--- src/rtl/emu_ff_scan_pkg.sv ---
// Shared definitions for the emulator flip-flop scan controller.
// Holds the controller state encoding and the default scan beat width.
package emu_ff_scan_pkg;

  localparam int DEFAULT_DATA_WIDTH = 64;

  typedef enum logic [1:0] {
    IDLE    = 2'd0,
    DUMP    = 2'd1,
    RESTORE = 2'd2,
    FIN     = 2'd3
  } state_t;

endpackage

--- src/rtl/emu_ff_scan_ctrl.sv ---
// Emulator flip-flop scan controller.
// Dumps the FF scan chain to a beat stream (with loopback so the chain keeps
// its content) or restores it from a beat stream. The DUT is held in halt for
// the whole operation. The optional XOR checksum of the transferred beats is
// built only when EMU_FF_SCAN_CHECKSUM_EN is defined; otherwise checksum is 0.
//
// Stream handshakes: a beat moves on a clock edge where valid and ready are
// both high. On the dump side the controller drives dout_valid, on the restore
// side din_ready; in either case that beat is also exactly the cycle in which
// ff_scan is high, so the chain shifts once per stream transfer and never
// otherwise. During an abort cycle the controller drops its own valid/ready
// together with ff_scan so no stream beat is consumed without a shift.
module emu_ff_scan_ctrl
  import emu_ff_scan_pkg::*;
#(
  parameter int CHAIN_BEATS = 3,
  parameter int DATA_WIDTH  = DEFAULT_DATA_WIDTH
) (
  input  logic                  clk,
  input  logic                  rst_n,
  input  logic                  start_dump,
  input  logic                  start_restore,
  input  logic                  abort,
  output logic                  busy,
  output logic                  done,
  output logic                  halt,
  output logic                  ff_scan,
  output logic [DATA_WIDTH-1:0] ff_sdi,
  input  logic [DATA_WIDTH-1:0] ff_sdo,
  output logic                  dout_valid,
  input  logic                  dout_ready,
  output logic [DATA_WIDTH-1:0] dout_data,
  input  logic                  din_valid,
  output logic                  din_ready,
  input  logic [DATA_WIDTH-1:0] din_data,
  output logic [DATA_WIDTH-1:0] checksum,
  output state_t                dbg_state
);

  localparam int                CNT_W     = $clog2(CHAIN_BEATS + 1);
  localparam logic [CNT_W-1:0]  LAST_BEAT = CNT_W'(CHAIN_BEATS - 1);

  state_t           r_state;
  state_t           w_next;
  logic [CNT_W-1:0] r_cnt;
  logic             w_xfer;
  logic             w_last;
  logic             w_start;

  assign w_last    = (r_cnt == LAST_BEAT);
  assign w_xfer    = ff_scan;
  assign w_start   = (r_state == IDLE) && (start_dump || start_restore);
  assign dbg_state = r_state;

  // State register.
  always_ff @(posedge clk or negedge rst_n) begin
    if (!rst_n) r_state <= IDLE;
    else        r_state <= w_next;
  end

  // Next state: dump wins over restore, abort only matters while shifting.
  always_comb begin
    w_next = r_state;
    case (r_state)
      IDLE: begin
        if (start_dump)         w_next = DUMP;
        else if (start_restore) w_next = RESTORE;
      end
      DUMP, RESTORE: begin
        if (abort)                 w_next = IDLE;
        else if (w_xfer && w_last) w_next = FIN;
      end
      FIN:     w_next = IDLE;
      default: w_next = IDLE;
    endcase
  end

  // Outputs: stream and chain controls decoded from state and handshakes.
  always_comb begin
    halt       = (r_state != IDLE);
    busy       = (r_state != IDLE);
    done       = (r_state == FIN);
    ff_scan    = 1'b0;
    ff_sdi     = '0;
    dout_valid = 1'b0;
    dout_data  = '0;
    din_ready  = 1'b0;
    case (r_state)
      DUMP: begin
        dout_valid = !abort;
        dout_data  = ff_sdo;
        ff_sdi     = ff_sdo;
        ff_scan    = dout_ready && !abort;
      end
      RESTORE: begin
        din_ready = !abort;
        ff_sdi    = din_data;
        ff_scan   = din_valid && !abort;
      end
      default: ;
    endcase
  end

  // Beat counter: one step per transfer, cleared on the last beat or on leaving.
  always_ff @(posedge clk or negedge rst_n) begin
    if (!rst_n) begin
      r_cnt <= '0;
    end else if (w_xfer) begin
      r_cnt <= w_last ? '0 : r_cnt + CNT_W'(1);
    end else if (w_next == IDLE) begin
      r_cnt <= '0;
    end
  end

`ifdef EMU_FF_SCAN_CHECKSUM_EN
  logic [DATA_WIDTH-1:0] r_checksum;

  // Checksum: restart on an accepted start, fold in every transferred beat.
  always_ff @(posedge clk or negedge rst_n) begin
    if (!rst_n) begin
      r_checksum <= '0;
    end else if (w_start) begin
      r_checksum <= '0;
    end else if (w_xfer) begin
      r_checksum <= r_checksum ^ ff_sdi;
    end
  end

  assign checksum = r_checksum;
`else
  logic w_unused_start;
  assign w_unused_start = w_start;
  assign checksum       = '0;
`endif

endmodule

--- config.mk ---
export PLATFORM = asap7
export DESIGN_NAME = emu_ff_scan_ctrl
export DESIGN_NICKNAME = d
export VERILOG_FILES = /design/src/rtl/emu_ff_scan_pkg.sv /design/src/rtl/emu_ff_scan_ctrl.sv
export SDC_FILE = /design/constraint.sdc
export NUM_CORES = 1
export LEC_CHECK = 0
export BUFFER_PORTS_ARGS = -buffer_cell BUFx2_ASAP7_75t_R
export CAP_MARGIN = 20
export CORE_MARGIN = 2
export CORE_UTILIZATION = 31
export CORNER = WC
export CTS_CLUSTER_SIZE = 16
export DETAILED_ROUTE_END_ITERATION = 10
export PLACE_DENSITY = 0.88
export SLEW_MARGIN = 20
export SYNTH_ARGS = -nofsm -noshare
export SYNTH_HDL_FRONTEND = slang
export SYNTH_SLANG_ARGS = --single-unit
--- constraint.sdc ---
# times in ps, capacitances in fF
create_clock -name clk -period 912 [get_ports clk]
set_clock_uncertainty 5 [all_clocks]
set_input_delay 273.6 -clock clk [delete_from_list [all_inputs] [get_ports clk]]
set_output_delay 273.6 -clock clk [all_outputs]
set_load 2 [all_outputs]
==> impl_metrics.env, run 1 <==
export IMPL_critPathRequiredTime_ps=633
export IMPL_layout_min_cycle_time_ps=791
export IMPL_boundaryPins=335
export IMPL_end_kind="primary output"
export IMPL_ctsHtreeMaxLevel=1
export IMPL_swShare=0.521
export IMPL_crit_family="buffers and inverters"
export IMPL_via_per_inst=5.99
export IMPL_worst_path_buf_inv=3
export IMPL_ir_drop_v=0.00116
export IMPL_setup_ws_ps=121
export IMPL_holdCritPathClass="flop to flop"
export IMPL_slowest_stage="DFFASRHQNx1"
export IMPL_syn_area_per_cell_um2=0.0904
export IMPL_dp_slack_ps=152
export IMPL_cts_sinks=4
export IMPL_tightest_slew_ps=229
export IMPL_cts_setup_buffers=0
export IMPL_ctsResizeCount=0
export IMPL_nNetsFinal=641
export IMPL_wl_um=1520
export IMPL_grt_pass1_wl_um=2120
export IMPL_period_share=0.867
export IMPL_grt_overflow=0
export IMPL_num_antenna_cells=0
export IMPL_path_clk_slew_ps=14
export IMPL_path_class="flop to primary output"
export IMPL_synth_flop_cell="DFFASRHQNx1"
export IMPL_power_internal_uw=73.7
export IMPL_rsz0062_at_grt="false"
export IMPL_clock_root_buffer="BUFx2"
export IMPL_clkPwrFrac=0.026
export IMPL_final_core_util=0.565
export IMPL_fmax_mhz=1260
export IMPL_wl_per_cell_um=2.69
export IMPL_vias=3391
export IMPL_switching_power_uw=80.8
export IMPL_drt_initial_drc_count=82
export IMPL_synth_cell_area_um2=22.9
export IMPL_layout_drive_gt1_share=0.567
export IMPL_design_core_area_um2=71.4
export IMPL_start_util=0.320
export IMPL_status="completed"
export IMPL_cts_buffers=3
export IMPL_hold_viol=0
export IMPL_grt_max_degree=71
export IMPL_die_w_um=12.6
export IMPL_maxCapViolCount=0
export IMPL_gp_congestion=0.583
export IMPL_fp_dieH_um=12.6
export IMPL_postCtsHoldBufs=0
export IMPL_grtUsageTotal=0.107
export IMPL_slew_limit_headroom=0.286
export IMPL_slew_violations=0
export IMPL_synthToLayoutAreaGrowth_pct=76.4
export IMPL_setup_violations=0
export IMPL_firstDrtPassIters=3
export IMPL_ys_async_sr_fraction=1.00
export IMPL_comb_power_share=0.923
export IMPL_final_setup_tns_ps=0
export IMPL_ys_warn_count=1
export IMPL_clk_path_buf_depth=2
export IMPL_io_buffer_count=270
export IMPL_grt_pass1_vias=3209
export IMPL_cts_tree="done"
export IMPL_synth_seq_area_share=0.0663
export IMPL_row_count=31
export IMPL_netlist_instances=253
export IMPL_seqPwrFrac=0.051
export IMPL_synth_cell_type_count=28
export IMPL_crit_fanout=68
export IMPL_dpl_hpwl_um=1370
export IMPL_ant_nets=0
export IMPL_max_stage_delay_ps=147
export IMPL_p_leak_nw=534
export IMPL_cp_start_kind="flop"
export IMPL_synth_seq_cells=4
export IMPL_powerDensity_nw_per_um2=3840
export IMPL_arrival_ps=513
export IMPL_die_area_um2=158
export IMPL_crit_chain="INVx4, AND4x1, AOI21x1, INVx3, BUFx2"
export IMPL_insertion_delay_ps=49
export IMPL_drc=0
## synthesized netlist by cell type, types with 2 or more instances
master       count  share of area
AO32x1           2          0.010
INVx1            4         0.0077
OAI22x1          2          0.013
AND3x2           2         0.0089
AND2x2           4          0.015
BUFx6f           4          0.026
AND3x1          64           0.24
BUFx2           79           0.25
BUFx3            3          0.011
DFFASRHQNx1      4          0.066
NOR2x1           2         0.0077
AO21x1          66           0.25
BUFx12f          2          0.023
## cell type report
class / instances / area (µm²)
Tie cell: 68 / 2.97
Sequential cell: 4 / 1.52
Timing Repair Buffer: 271 / 19.8
Clock buffer: 3 / 0.219
Fill cell: 406 / 31.1
Inverter: 7 / 0.437
Multi-Input combinational cell: 151 / 13.6
Tap cell: 62 / 1.81
## cell families after synthesis
logic type,synth area share
buf+inv,0.336
flops,0.0663
compound gates,0.290
simple gates,0.304
other cells,0.00383
## per-stage QoR
step	area [µm²]	power (mW)	hold WS (ps)	instances
floorplan	25.7	0.107	83.2	319
global placement	40.1	0.151	86.6	563
detailed placement	40.1	0.152	90.0	563
CTS	40.3	0.156	90.2	566
global route	40.3	0.162	94.6	566
finish	40.3	0.155	90.2	566
## layout by cell type, fill, tap and decap left out, types with 2 or more instances in the layout
cell type | synthesis | layout
AND3x1 | 64 | 64
OAI22x1 | 2 | 2
INVx1 | 4 | 4
DFFASRHQNx1 | 4 | 4
TIELOx1 | 1 | 64
BUFx2 | 79 | 273
AND3x2 | 2 | 2
AO21x1 | 66 | 66
AO32x1 | 2 | 2
AND2x2 | 4 | 4
NOR2x1 | 2 | 2
TIEHIx1 | 1 | 4
## power groups by stage
stage | Combinational (mW) | Sequential, mW | Clock [mW]
global route | 0.150 | 0.00803 | 0.00438
global placement | 0.143 | 0.00779 | 0
finish | 0.143 | 0.00785 | 0.00403
CTS | 0.144 | 0.00787 | 0.00407
detailed placement | 0.144 | 0.00794 | 0
floorplan | 0.101 | 0.00614 | 0
## registers in the layout, summed over array words and instances (netlist names)
name and flops:
r_cnt 2, dbg_state 2
## layer usage
metal / global-route usage / wire length [µm]
M4: 0.0897 / 263
M7: 0 / 0
M6: 0.00266 / 4
M5: 0.0925 / 239
M3: 0.180 / 584
M2: 0.173 / 428
## worst register-to-register path: cells and delay by family (launching register included)
| kind | cells | stage delay, ps |
|---|---|---|
| AOI/OAI and AO/OA | 2 | 69 |
| buffers and inverters | 2 | 127 |
| DFF | 1 | 147 |
| and+or+nand+nor | 1 | 121 |
## path summary, 6_finish.rpt
kind / slack, ps / start / cells after the start / endpoint
min in group asynchronous: 211 / rst_n / 1 / r_cnt[0]$_DFFE_PN0P_
hold reg to reg: 90 / r_cnt[1]$_DFFE_PN0P_ / 1 / r_cnt[1]$_DFFE_PN0P_
setup / recovery: 121 / dbg_state[0]$_DFF_PN0_ / 5 / ff_scan
setup reg to reg: 411 / dbg_state[0]$_DFF_PN0_ / 5 / dbg_state[0]$_DFF_PN0_
max in group asynchronous: 676 / rst_n / 1 / dbg_state[1]$_DFF_PN0_
hold / removal: 90 / r_cnt[1]$_DFFE_PN0P_ / 1 / r_cnt[1]$_DFFE_PN0P_
Power figures use the tool's default switching activity.
==> run 2, diff against run 1 <==
CORE_AREA = 1 1 10.5 10.7   (was default)
CORE_MARGIN = default   (was 2)
CORE_UTILIZATION = default   (was 31)
DIE_AREA = 0 0 11.5 11.7   (was default)
PLACE_DENSITY = 0.76   (was 0.88)
==> run 2 against run 1 <==
Effect of this change:
- power hardly changed
- sequential power about the same
- design area rose by 1.8%
- largest power group unchanged
==> impl_metrics.env, run 2 (synthesis results as in run 1) <==
export IMPL_status="completed"
export IMPL_final_common_cell="BUFx2"
export IMPL_wl_um=1090
export IMPL_insertion_delay_ps=50
export IMPL_hold_viol=0
export IMPL_setup_ws_ps=150
export IMPL_cts_tree="done"
export IMPL_row_count=35
export IMPL_drt_initial_drc_count=36
export IMPL_postCtsHoldBufs=0
export IMPL_firstDrtPassIters=3
export IMPL_route_m3_wl_um=413
export IMPL_fillers=483
export IMPL_rsz0062_at_grt="false"
export IMPL_gp_congestion=0.553
export IMPL_crit_fanout=5
export IMPL_fp_dieH_um=11.7
export IMPL_path_class="primary input to primary output"
export IMPL_p_leak_nw=547
export IMPL_layout_min_cycle_time_ps=762
export IMPL_start_util=0.256
export IMPL_ctsResizeCount=0
export IMPL_clock_root_buffer="BUFx2"
export IMPL_grtUsageTotal=0.0888
export IMPL_critPathRequiredTime_ps=633
export IMPL_slew_limit_headroom=0.233
export IMPL_cts_buffers=3
export IMPL_grt_pass1_vias=3298
export IMPL_drc=0
export IMPL_wl_per_cell_um=1.90
export IMPL_fmax_mhz=1310
export IMPL_num_antenna_cells=0
export IMPL_holdCritPathClass="flop to flop"
export IMPL_ir_drop_v=0.00101
export IMPL_layout_drive_gt1_share=0.569
export IMPL_dpl_hpwl_um=952
export IMPL_slew_violations=0
export IMPL_design_core_area_um2=89.3
export IMPL_via_per_inst=5.79
export IMPL_tightest_slew_ps=245
export IMPL_boundaryPins=335
export IMPL_dp_slack_ps=152
export IMPL_io_buffer_count=270
export IMPL_nNetsFinal=643
export IMPL_final_cell_mix="273 x BUFx2, 66 x AO21x1, 64 x AND3x1, 64 x TIELOx1"
export IMPL_cts_setup_buffers=0
export IMPL_cp_start_kind="primary input"
export IMPL_rrSetupSlack_ps=445
export IMPL_period_share=0.835
export IMPL_vias=3334
export IMPL_clk_path_buf_depth=2
export IMPL_final_area_um2=41.1
export IMPL_maxCapViolCount=0
export IMPL_wl_m4_um=160
export IMPL_setup_violations=0
export IMPL_powerDensity_nw_per_um2=3770
export IMPL_path_clk_slew_ps=14
export IMPL_synthToLayoutAreaGrowth_pct=79.6
export IMPL_end_kind="primary output"
export IMPL_ant_nets=0
export IMPL_placed_area_um2=40.3
export IMPL_grt_max_degree=71
export IMPL_grt_overflow=0
export IMPL_final_setup_tns_ps=0
export IMPL_die_area_um2=135
export IMPL_die_w_um=11.5
export IMPL_arrival_ps=483
export IMPL_ctsHtreeMaxLevel=1
export IMPL_cts_sinks=4
export IMPL_wl_m2_um=340
export IMPL_grt_pass1_wl_um=1600
-- run 2: power by group --
group | switching, mW | leakage [nW] | total [mW] | internal, mW
Clock | 0.00150 | 2.83 | 0.00407 | 0.00257
Sequential | 0.00278 | 8.21 | 0.00786 | 0.00507
Combinational | 0.0744 | 536 | 0.143 | 0.0680
-- run 2: per-layer routing --
layer  vias to the layer above  part of all wire  GRT usage
M1                        1249                 -          -
M2                        1495              0.31      0.174
M3                         386              0.38      0.150
M4                         204              0.15     0.0503
M5                           0              0.16     0.0700
M6                           0                 0          0
M7                           -                 0          0
-- run 2: area by class of cell --
class	count	area, µm²	share of cell area
repair buffers	273	20.3	0.494
multi-input cells	151	13.6	0.331
tie cells	68	2.97	0.0724
well taps	70	2.04	0.0497
flip-flops and latches	4	1.52	0.0369
inverters	7	0.437	0.0107
clock buffers	3	0.219	0.00533
-- run 2: per-stage QoR --
stage                util  power, mW  std cells  hold WS, ps
finish              0.460      0.155        576         89.0
CTS                 0.454      0.153        574         89.3
detailed placement  0.451      0.148        571         89.4
global route        0.460      0.161        576         90.2
global placement    0.451      0.148        571         86.6
floorplan               -      0.107        319         83.2
-- run 2: path summary, 6_finish.rpt --
path	from	endpoint	cells past startpoint
hold reg to reg	r_cnt[1]$_DFFE_PN0P_	r_cnt[1]$_DFFE_PN0P_	1
setup reg to reg	dbg_state[0]$_DFF_PN0_	dbg_state[0]$_DFF_PN0_	5
min in group asynchronous	rst_n	r_cnt[0]$_DFFE_PN0P_	1
max in group asynchronous	rst_n	dbg_state[0]$_DFF_PN0_	1
setup / recovery	abort	ff_scan	6
hold / removal	r_cnt[1]$_DFFE_PN0P_	r_cnt[1]$_DFFE_PN0P_	1
-- run 2: critical path, stage by stage --
cell and delay, ps:
BUFx2 31, INVx1 31, AND4x1 54, AOI21x1 31, INVx3 24, BUFx2 37
==> run 3, diff against run 2 <==
ABC_AREA = 1   (was default)
CORE_AREA = default   (was 1 1 10.5 10.7)
CORE_MARGIN = 1   (was default)
CORE_UTILIZATION = 31   (was default)
DIE_AREA = default   (was 0 0 11.5 11.7)
PLACE_DENSITY = 0.8   (was 0.76)
clock period = 685 ps   (was 912 ps; I/O delays follow)
==> run 3 against run 2 <==
Effect of this change:
- sequential power rose by 17%
- via count grew 1.3%
- combinational power grew 63%
- first-iteration DRC count rose by 140%
- synthesized cell count increased by 0.79%
- largest cell class is now multi-input gates
- largest power group unchanged
- highest routed layer unchanged
==> impl_metrics.env, run 3 <==
export IMPL_status="completed"
export IMPL_cts_tree="done"
export IMPL_wl_m4_um=171
export IMPL_min_from="r_cnt[0]$_DFFE_PN0P_"
export IMPL_wl_um=1210
export IMPL_r2r_start="dbg_state[1]$_DFF_PN0_"
export IMPL_layout_drive_gt1_share=0.780
export IMPL_die_area_um2=145
export IMPL_ys_warn_count=1
export IMPL_nNetsFinal=651
export IMPL_powerDensity_nw_per_um2=5080
export IMPL_start_util=0.321
export IMPL_path_clk_slew_ps=15
export IMPL_drt_initial_drc_count=87
export IMPL_period_share=0.938
export IMPL_ys_top_cells_by_area="AND3x4 32%, BUFx2 17%, AO21x2 16%"
export IMPL_num_antenna_cells=0
export IMPL_fmax_mhz=1560
export IMPL_tightest_slew_ps=174
export IMPL_postCtsHoldBufs=0
export IMPL_boundaryPins=335
export IMPL_layout_min_cycle_time_ps=643
export IMPL_holdPathEnd="r_cnt[0]$_DFFE_PN0P_"
export IMPL_grt_pass1_vias=3379
export IMPL_insertion_delay_ps=50
export IMPL_ir_drop_v=0.00158
export IMPL_final_area_um2=48.8
export IMPL_placed_area_um2=48.6
export IMPL_wl_per_cell_um=2.06
export IMPL_io_buffer_count=270
export IMPL_cts_setup_buffers=0
export IMPL_die_w_um=12.0
export IMPL_vias=3379
export IMPL_reg2reg_depth=7
export IMPL_synth_common_cells="72 x BUFx2, 49 x AND3x4, 49 x AO21x2"
export IMPL_wl_m2_um=402
export IMPL_via_per_inst=5.77
export IMPL_cts_buffers=3
export IMPL_crit_fanout=38
export IMPL_route_m3_wl_um=473
export IMPL_r2r_end="r_cnt[0]$_DFFE_PN0P_"
export IMPL_hold_viol=0
export IMPL_rrSetupSlack_ps=271
export IMPL_gp_congestion=0.559
export IMPL_hold_path_depth=2
export IMPL_cp_start_kind="flop"
export IMPL_final_common_cell="BUFx2"
export IMPL_dp_cells=583
export IMPL_ctsHtreeMaxLevel=1
export IMPL_row_count=36
export IMPL_ys_async_sr_fraction=1.00
export IMPL_dpl_hpwl_um=1090
export IMPL_firstDrtPassIters=4
export IMPL_critPathRequiredTime_ps=475
export IMPL_drc=0
export IMPL_synthToLayoutAreaGrowth_pct=56.4
export IMPL_clock_root_buffer="BUFx2"
export IMPL_maxCapViolCount=0
export IMPL_synth_seq_cells=4
export IMPL_synth_cell_type_count=24
export IMPL_stdcell_count=586
export IMPL_grtUsageTotal=0.0945
export IMPL_fp_dieH_um=12.0
export IMPL_synth_top_area_frac=0.320
export IMPL_yosys_area_top_type="AND3x4"
export IMPL_synth_most_common_cell="BUFx2"
export IMPL_design_core_area_um2=97.1
export IMPL_path_class="flop to primary output"
export IMPL_grt_overflow=0
export IMPL_grt_pass1_wl_um=1790
export IMPL_setup_violations=0
export IMPL_synth_seq_area_share=0.0486
export IMPL_synth_cell_area_um2=31.2
export IMPL_final_cell_mix="275 x BUFx2, 64 x TIELOx1, 49 x AND3x4, 49 x AO21x2, 15 x AO21x1"
export IMPL_clk_path_buf_depth=2
export IMPL_ant_nets=0
export IMPL_slew_limit_headroom=0.455
export IMPL_syn_area_per_cell_um2=0.122
export IMPL_arrival_ps=432
export IMPL_slew_violations=0
export IMPL_cts_sinks=4
export IMPL_holdCritPathClass="flop to flop"
export IMPL_p_leak_nw=701
export IMPL_ctsResizeCount=0
export IMPL_rsz0062_at_grt="false"
export IMPL_final_setup_tns_ps=0
export IMPL_end_kind="primary output"
export IMPL_grt_max_degree=39
export IMPL_netlist_instances=255
export IMPL_synth_flop_cell="DFFASRHQNx1"
run 3: kinds of logic (layout without fill, tap and decap cells):
kind of cell    Yosys count  after routing  share of synthesized area
simple gates             87             87                      0.461
compound gates           68             68                      0.217
buf+inv                  94            287                      0.270
other cells               2             68                    0.00280
flops                     4              4                     0.0486
run 3: metrics by stage:
stage	util	worst slack [ps]	total power, mW	hold WS [ps]
after floorplan	-	158	0.191	110
after global placement	0.500	98.8	0.242	114
after detailed placement	0.500	96.2	0.244	117
after CTS	0.503	39.3	0.250	118
after global routing	0.503	27.4	0.258	124
final	0.503	42.2	0.248	118
run 3: layout make-up:
| type | count | area [µm²] |
|---|---|---|
| Inverter | 7 | 0.423 |
| Timing Repair Buffer | 277 | 20.4 |
| Sequential cell | 4 | 1.52 |
| Fill cell | 535 | 48.3 |
| Tie cell | 68 | 2.97 |
| Tap cell | 72 | 2.10 |
| Multi-Input combinational cell | 155 | 21.2 |
| Clock buffer | 3 | 0.219 |
run 3: report_power, final:
part | switching, mW | internal [mW] | leakage [nW]
Clock | 0.00204 | 0.00342 | 2.83
Sequential | 0.00243 | 0.00679 | 8.19
Combinational | 0.117 | 0.115 | 690
Total | 0.122 | 0.126 | 701
run 3: worst max path at each step:
stage                                       from  slack (ps)  cells after the start       to
final                     dbg_state[1]$_DFF_PN0_          42                      6  ff_scan
after global routing      dbg_state[1]$_DFF_PN0_          27                      6  ff_scan
after CTS                 dbg_state[1]$_DFF_PN0_          39                      6  ff_scan
after detailed placement  dbg_state[1]$_DFF_PN0_          96                      6  ff_scan
after global placement                 din_valid          99                      6  ff_scan
after floorplan                        din_valid         158                      4  ff_scan
run 3: worst max-delay path, cell delays in order (launching register included):
cell         delay [ps]
DFFASRHQNx1         116
BUFx5                89
NAND2x1              45
AOI21x1              29
NAND2x2              43
INVx1                20
BUFx2                35
run 3: metal layers:
metal,vias to the layer above,track usage,share of wire
M5,0,0.0592,0.13
M4,193,0.0462,0.14
M6,0,0,0
M3,394,0.163,0.39
M7,-,0,0
M2,1538,0.201,0.33
M1,1254,-,-
